<file path="config.mk">
export PLATFORM = asap7
export DESIGN_NAME = bcd_flat
export DESIGN_NICKNAME = d
export VERILOG_FILES = /design/src/rtl/bcd_if.sv /design/src/rtl/bcd.sv /design/src/flat_wrapper.sv
export SDC_FILE = /design/constraint.sdc
export NUM_CORES = 1
export LEC_CHECK = 0
export BUFFER_PORTS_ARGS = -buffer_cell BUFx2_ASAP7_75t_R
export CORE_MARGIN = 0.75
export CORE_UTILIZATION = 36
export CORNER = TC
export DETAILED_ROUTE_END_ITERATION = 6
export GPL_TIMING_DRIVEN = 0
export PLACE_DENSITY = 0.68
export SYNTH_ARGS = -nofsm -noshare
export SYNTH_HDL_FRONTEND = slang
export SYNTH_SLANG_ARGS = --single-unit
export TNS_END_PERCENT = 10
</file>
<file path="constraint.sdc">
# times in ps, capacitances in fF
create_clock -name clk -period 580 [get_ports clk]
set_clock_uncertainty 15 [all_clocks]
set_input_delay 116 -clock clk [delete_from_list [all_inputs] [get_ports clk]]
set_output_delay 116 -clock clk [all_outputs]
set_load 1 [all_outputs]
</file>
<file path="src/rtl/bcd_if.sv">
// BCD decoder bus: the asynchronous code inputs, enable/clear controls and
// the registered one-hot decimal outputs with error flag and error counter.
interface bcd_if #(
  parameter int CNT_W = 8
);

  logic             en;
  logic             clr_cnt;
  logic             A0;
  logic             A1;
  logic             A2;
  logic             A3;
  logic             O0;
  logic             O1;
  logic             O2;
  logic             O3;
  logic             O4;
  logic             O5;
  logic             O6;
  logic             O7;
  logic             O8;
  logic             O9;
  logic             ERR;
  logic [CNT_W-1:0] ERR_CNT;

  // Side that supplies the code and controls and observes the decode
  modport master (
    output en, clr_cnt, A0, A1, A2, A3,
    input  O0, O1, O2, O3, O4, O5, O6, O7, O8, O9, ERR, ERR_CNT
  );

  // Decoder side
  modport slave (
    input  en, clr_cnt, A0, A1, A2, A3,
    output O0, O1, O2, O3, O4, O5, O6, O7, O8, O9, ERR, ERR_CNT
  );

endinterface

</file>
<file path="src/rtl/bcd.sv">
// BCD-to-decimal decoder with input synchronizers, registered one-hot
// outputs, an invalid-code flag and a saturating count of invalid-code entries.
//
// SYNC_STAGES must lie in 1..4. The A inputs may change at any time relative
// to clk, so they only reach the decode logic through the synchronizer chain.
// Every output comes straight from a flop, so nothing downstream ever sees
// a combinational glitch.
module bcd #(
  parameter int SYNC_STAGES = 2,
  parameter int CNT_W       = 8
) (
  input  logic clk,
  input  logic rst_n,
  bcd_if.slave bus
);

  localparam logic [CNT_W-1:0] CntMax = {CNT_W{1'b1}};

  // Synchronizer chain, stage 0 is closest to the pins
  logic [3:0]       syncChain_q [SYNC_STAGES];
  logic [3:0]       syncCode;

  // Registered decode state
  logic [9:0]       oneHot_q;
  logic [9:0]       oneHot_d;
  logic             err_q;
  logic             err_d;
  logic [CNT_W-1:0] errCnt_q;
  logic [CNT_W-1:0] errCnt_d;
  logic             errRise;

  assign syncCode = syncChain_q[SYNC_STAGES-1];

  // Shift the raw code through the synchronizer; it runs regardless of en
  always_ff @(posedge clk or negedge rst_n) begin
    if (!rst_n) begin
      for (int i = 0; i < SYNC_STAGES; i++) begin
        syncChain_q[i] <= 4'd0;
      end
    end else begin
      syncChain_q[0] <= {bus.A3, bus.A2, bus.A1, bus.A0};
      for (int i = 1; i < SYNC_STAGES; i++) begin
        syncChain_q[i] <= syncChain_q[i-1];
      end
    end
  end

  // Decode the synchronized code; hold the current outputs while en is low
  always_comb begin
    oneHot_d = oneHot_q;
    err_d    = err_q;
    if (bus.en) begin
      oneHot_d = 10'd0;
      err_d    = 1'b0;
      if (syncCode <= 4'd9) begin
        oneHot_d[syncCode] = 1'b1;
      end else begin
        err_d = 1'b1;
      end
    end
  end

  // A rising error flag marks entry into the invalid range; staying invalid,
  // or hopping between invalid codes, does not retrigger the count
  assign errRise = bus.en && err_d && !err_q;

  // Next counter value: clear wins over an increment and works even with en low
  always_comb begin
    errCnt_d = errCnt_q;
    if (bus.clr_cnt) begin
      errCnt_d = '0;
    end else if (errRise && (errCnt_q != CntMax)) begin
      errCnt_d = errCnt_q + 1'b1;
    end
  end

  // Output registers; reset presents decoded code 0 with a clean error state
  always_ff @(posedge clk or negedge rst_n) begin
    if (!rst_n) begin
      oneHot_q <= 10'b00_0000_0001;
      err_q    <= 1'b0;
      errCnt_q <= '0;
    end else begin
      oneHot_q <= oneHot_d;
      err_q    <= err_d;
      errCnt_q <= errCnt_d;
    end
  end

  assign bus.O0      = oneHot_q[0];
  assign bus.O1      = oneHot_q[1];
  assign bus.O2      = oneHot_q[2];
  assign bus.O3      = oneHot_q[3];
  assign bus.O4      = oneHot_q[4];
  assign bus.O5      = oneHot_q[5];
  assign bus.O6      = oneHot_q[6];
  assign bus.O7      = oneHot_q[7];
  assign bus.O8      = oneHot_q[8];
  assign bus.O9      = oneHot_q[9];
  assign bus.ERR     = err_q;
  assign bus.ERR_CNT = errCnt_q;

endmodule

</file>
<file path="src/flat_wrapper.sv">
// flat-port wrapper written by rule: the top's interface ports become plain ports
module bcd_flat 
#(
  parameter int SYNC_STAGES = 2,
  parameter int CNT_W       = 8
)
  (clk, rst_n, bus_en, bus_clr_cnt, bus_A0, bus_A1, bus_A2, bus_A3, bus_O0, bus_O1, bus_O2, bus_O3, bus_O4, bus_O5, bus_O6, bus_O7, bus_O8, bus_O9, bus_ERR, bus_ERR_CNT);
  bcd_if #(.CNT_W(CNT_W)) bus_i ();
  input  logic clk;
  input  logic rst_n;
  input wire logic [$bits(bus_i.en)-1:0] bus_en;
  input wire logic [$bits(bus_i.clr_cnt)-1:0] bus_clr_cnt;
  input wire logic [$bits(bus_i.A0)-1:0] bus_A0;
  input wire logic [$bits(bus_i.A1)-1:0] bus_A1;
  input wire logic [$bits(bus_i.A2)-1:0] bus_A2;
  input wire logic [$bits(bus_i.A3)-1:0] bus_A3;
  output wire logic [$bits(bus_i.O0)-1:0] bus_O0;
  output wire logic [$bits(bus_i.O1)-1:0] bus_O1;
  output wire logic [$bits(bus_i.O2)-1:0] bus_O2;
  output wire logic [$bits(bus_i.O3)-1:0] bus_O3;
  output wire logic [$bits(bus_i.O4)-1:0] bus_O4;
  output wire logic [$bits(bus_i.O5)-1:0] bus_O5;
  output wire logic [$bits(bus_i.O6)-1:0] bus_O6;
  output wire logic [$bits(bus_i.O7)-1:0] bus_O7;
  output wire logic [$bits(bus_i.O8)-1:0] bus_O8;
  output wire logic [$bits(bus_i.O9)-1:0] bus_O9;
  output wire logic [$bits(bus_i.ERR)-1:0] bus_ERR;
  output wire logic [$bits(bus_i.ERR_CNT)-1:0] bus_ERR_CNT;
  assign bus_i.en = bus_en;
  assign bus_i.clr_cnt = bus_clr_cnt;
  assign bus_i.A0 = bus_A0;
  assign bus_i.A1 = bus_A1;
  assign bus_i.A2 = bus_A2;
  assign bus_i.A3 = bus_A3;
  assign bus_O0 = bus_i.O0;
  assign bus_O1 = bus_i.O1;
  assign bus_O2 = bus_i.O2;
  assign bus_O3 = bus_i.O3;
  assign bus_O4 = bus_i.O4;
  assign bus_O5 = bus_i.O5;
  assign bus_O6 = bus_i.O6;
  assign bus_O7 = bus_i.O7;
  assign bus_O8 = bus_i.O8;
  assign bus_O9 = bus_i.O9;
  assign bus_ERR = bus_i.ERR;
  assign bus_ERR_CNT = bus_i.ERR_CNT;
  bcd #(.SYNC_STAGES(SYNC_STAGES), .CNT_W(CNT_W)) u_core (.clk(clk), .rst_n(rst_n), .bus(bus_i));
endmodule
</file>
* Word-level counts from Yosys, hierarchy flattened *
Cells that the tools add are included.

word-level totals
  flip-flop bits (word level) = 27
  logic and storage cells = 23

operators by class
  add/sub/neg operators = 1
  reduce and logical (&&, ||, !) cells = 6
  $lt $le $gt $ge = 3
  equality and inequality tests = 1
  muxes and demuxes = 7

operator list
  cell                   number
  $mux W8                2
  $mux W10               1
  $add A8 B1 Y8 const B  1
  $ne A8 B8 Y1 const B   1
  $lt A4 B5 Y1 const B   1
  $demux W1 S4           1
  $ge A4 B1 Y1 const B   1
  $le A4 B4 Y1 const B   1
  $logic_and A1 B1 Y1    4
  $mux W1                3
  $reduce_bool A2 Y1     1
  $logic_not A1 Y1       1

* Depth between registers and ports, before layout *
  word-level depth = 8
  gate-level depth with buffers = 6
  depth with buffers taken out = 4

* Worst setup path before layout *
Ideal clock, no wire load.

  path kind = in2reg
  start = input bus_en
  end = register u_core.errCnt_q[3], in the netlist u_core.bus.ERR_CNT[3]
  data required time = 546.2 ps
  slack = 326.2 ps
  buffers on the path = 1
  setup time = 18.8 ps
  arrival time = 219.9 ps
  cell stages on the path = 4
  path through = AND4x1 > BUFx3 > AND4x1 > OA21x2

between the ends
  cells in the longest elaborated chain, start to end = 5

ends and longest elaborated chain
  what                                   RTL line            text
  start, declared                        flat_wrapper.sv:11  input wire logic [$bits(bus_i.en)-1:0] bus_en;
  $mux W1                                bcd.sv:52           if (bus.en) begin
  $logic_and A1 B1 Y1 * (2 in a row)     bcd.sv:65           assign errRise = bus.en && err_d && !err_q;
  $logic_and A1 B1 Y1 *                  bcd.sv:72           end else if (errRise && (errCnt_q != CntMax)) begin
  $reduce_bool A2 Y1 (no source line) *  n/a
  end signal, assigned                   bcd.sv:86           errCnt_q <= errCnt_d;
  end, declared                          bcd.sv:28           logic [CNT_W-1:0] errCnt_q;

Mark *: on every way between the ends. The rest lies on a longest branch, timed or not.
A chain may end at the register's enable or synchronous reset.

* Worst setup path after layout *
  start = register u_core.errCnt_q[3], in the netlist u_core.bus.ERR_CNT[3]
  end = output bus_ERR_CNT[3]

RTL lines
  what           RTL line            text
  end, declared  flat_wrapper.sv:28  output wire logic [$bits(bus_i.ERR_CNT)-1:0] bus_ERR_CNT;

No word-level cell between the ends.

==> summary.md <==
| Metric | Value |
|---|---|
| Post-Route Setup TNS | 0 ps |
| Critical Path Source Type | flip-flop |
| Post-CTS resize count | 0 |
| Max_slew headroom | 62.0% |
| Cts hold-fix bufs | 0 |
| Flops & latches, synth | 27 |
| Vias per cell | 5.60 |
| Pin count of the biggest net entering global routing | 28 |
| Min cycle time layout | 314 ps |
| Mapped Cells | 126 |
| Leak | 15.8 nW |
| Antenna cells | 0 |
| RSZ-0062 raised after global routing | no |
| Power Total | 72.2 µW |
| WL M3 | 153 µm |
| Clk buf depth | 2 |
| Slowest stage delay, CP | 83 ps |
| Worst-margin pin slew | 122 ps |
| Final hold vios | 0 |
| Share of cells above drive strength 1 | 26.9% |
| I/O Pins | 27 |
| Clock slew at reported path FFs | 46 ps |
| CTS root buffer | BUFx2 |
| Clk pwr share | 31.7% |
| Router iterations before antenna repair | 3 |
| Routed WL | 300 µm |
| First-pass GRT wire length | 505 µm |
| Fillers | 280 |
| Die ar. | 76.3 µm² |
| Area grow syn2layout | 25.8% |
| I/O Buffers | 26 |
| Slowest stage cell, crit path | DFFASRHQNx1 |
| CORE AREA | 50.4 µm² |
| Power per cell area | 3050 nW/µm² |
| Detail Placement HPWL | 231 µm |
| Detail Route Antenna Nets | 0 |
| Placer congestion estimate | 0.523 |
| HP Class | reg2reg |
| Vias in the first global route | 1218 |
| Min-delay src | u_core.syncChain_q[7] |
| Dominant cells by area after synthesis | DFFASRHQNx1, INVx1, AO21x1 |
| Final #Nets | 191 |
| CP top delay family | flip-flops |
| P_sw | 24.9 µW |
| Cell variety after synth | 24 |
| Sink Count | 27 |
| All-Layer GR Usage | 5.10% |
| Post-synth top area cell | DFFASRHQNx1 |
| CTS Buf Count | 3 |
| Status | finished, final reports clean |
| Commonest non-fill, non-tap cell in the layout | BUFx2 |
| TritonCTS clock tree | done |
| Internal Power | 47.3 µW |
| Crit Path Class | reg2out |
| Drt wl/cell | 1.28 µm |
| Die height | 8.74 µm |
| Via count | 1310 |
| Commonest cells after routing, fill and taps aside | BUFx2, INVx1, DFFASRHQNx1, TIEHIx1, AO21x1 |
| Detail Route M4 WL | 22 µm |
| Mean cell area of the mapped netlist | 0.150 µm² |
| Req. time, crit path | 449 ps |
| Starting Density | 37.4% |
| Clock Latency Late Sink | 51 ps |
| Critical Path Fanout Max | 5 |
| Cell Rows | 26 |
| Mapped Area | 18.9 µm² |
| Post-CTS Setup Inserts | 0 |
| Final Slew Violations | 0 |
| H-tree Lvls | 1 |
| Critical Path End Type | primary output |
| Crit path DAT | 183 ps |
| Yosys Warn Count | 1 |
| Worst VDD drop | 0.954 mV |
| Initial DRC count | 43 |
| Logic pwr share | 15.4% |
| Fin crit share | 54.1% |
| Critical-path cell list | INVx1 -> BUFx2 |
| Max Cap Violations | 0 |
| Switch share | 34.5% |
| Register area share after synthesis | 54.3% |
| Flop pwr share | 52.8% |
| DRC viols | 0 |
| Wire length on M2 | 112 µm |
| Crit. Startpoint | u_core.bus.ERR_CNT[3] |
| GRT Residual Overflow | 0 |
| Setup violators final | 0 |
| Width of the die | 8.74 µm |
| FMAX | 3.19 GHz |
| Top-area cell type share of the netlist area | 54.3% |
| Buf/Inv on CP | 2 |
| Reg-to-reg startpoint | u_core.syncCode[3] |
metal layers:
layer / GRT usage, % / part of all wire (%) / vias up
M1: - / - / 511
M2: 10.5 / 37 / 715
M3: 10.8 / 51 / 62
M7: 0 / 0 / -
M4: 1.66 / 7.3 / 22
M5: 1.86 / 3.7 / 0
M6: 0 / 0 / 0
flip-flops by register name, indices dropped and copies added, names as in the netlist:
register	count
u_core.bus.ERR	1
u_core.oneHot_q	10
u_core.syncChain_q	4
u_core.syncCode	4
u_core.bus.ERR_CNT	8
synthesized netlist by cell type, drive strengths merged:
cell type and instances:
OR3 3, AND5 7, AND4 6, AO32 2, INV 29, OA31 2, OA211 2, BUF 7
OR4 3, NOR2 4, OA21 1, AO31 2, NAND2 3, OR5 1, DFFASRHQN 27, TIEHI 1
AND3 6, OR2 3, NOR3 2, AO21 14, AND2 1
layout make-up:
class                   instances  area [µm²]  area share, %
clock inverters                 1      0.0875          0.369
repair buffers                 26        1.90           8.00
inverters                      29        1.27           5.35
flip-flops and latches         27        10.2           43.2
clock buffers                   3       0.219          0.923
well taps                      52        1.52           6.40
tie cells                      27        1.18           4.98
plain buffers                   7       0.671           2.83
multi-input cells              62        6.63           28.0
path summary, 6_finish.rpt:
| kind | slack, ps | cells past startpoint | end |
|---|---|---|---|
| max reg2reg | 307 | 5 | u_core.bus.ERR_CNT[3] |
| max | 266 | 2 | bus_ERR_CNT[3] |
| max in group asynchronous | 430 | 1 | u_core.oneHot_q[0] |
| min in group asynchronous | 56 | 1 | u_core.syncChain_q[5] |
| min reg2reg | 29 | 1 | u_core.syncCode[3] |
| min | 29 | 1 | u_core.syncCode[3] |
power by group through the flow:
stage               Clock (mW)  Combinational [mW]  Sequential [mW]
global route            0.0255              0.0120           0.0383
floorplan                    0             0.00721           0.0394
global placement             0              0.0111           0.0395
finish                  0.0229              0.0112           0.0381
detailed placement           0              0.0112           0.0395
CTS                     0.0238              0.0112           0.0381
logic make-up after synthesis:
kind of cell,after synthesis,synth area share (%)
buffers and inverters,36,10.3
and+or+nand+nor,39,20.9
DFF,27,54.3
other,1,0.232
AOI/OAI and AO/OA,23,14.3
through the flow:
step                util [%]  cell area [µm²]  hold slack, ps  setup slack (ps)  instances
floorplan                  -             20.0            31.6               326        152
finish                  47.0             23.7            29.4               266        234
global route            47.0             23.7            31.5               260        234
global placement        46.4             23.4            31.6               295        230
detailed placement      46.4             23.4            32.0               295        230
CTS                     47.0             23.7            29.6               267        234
No activity file was read; power rests on OpenSTA's default activity.
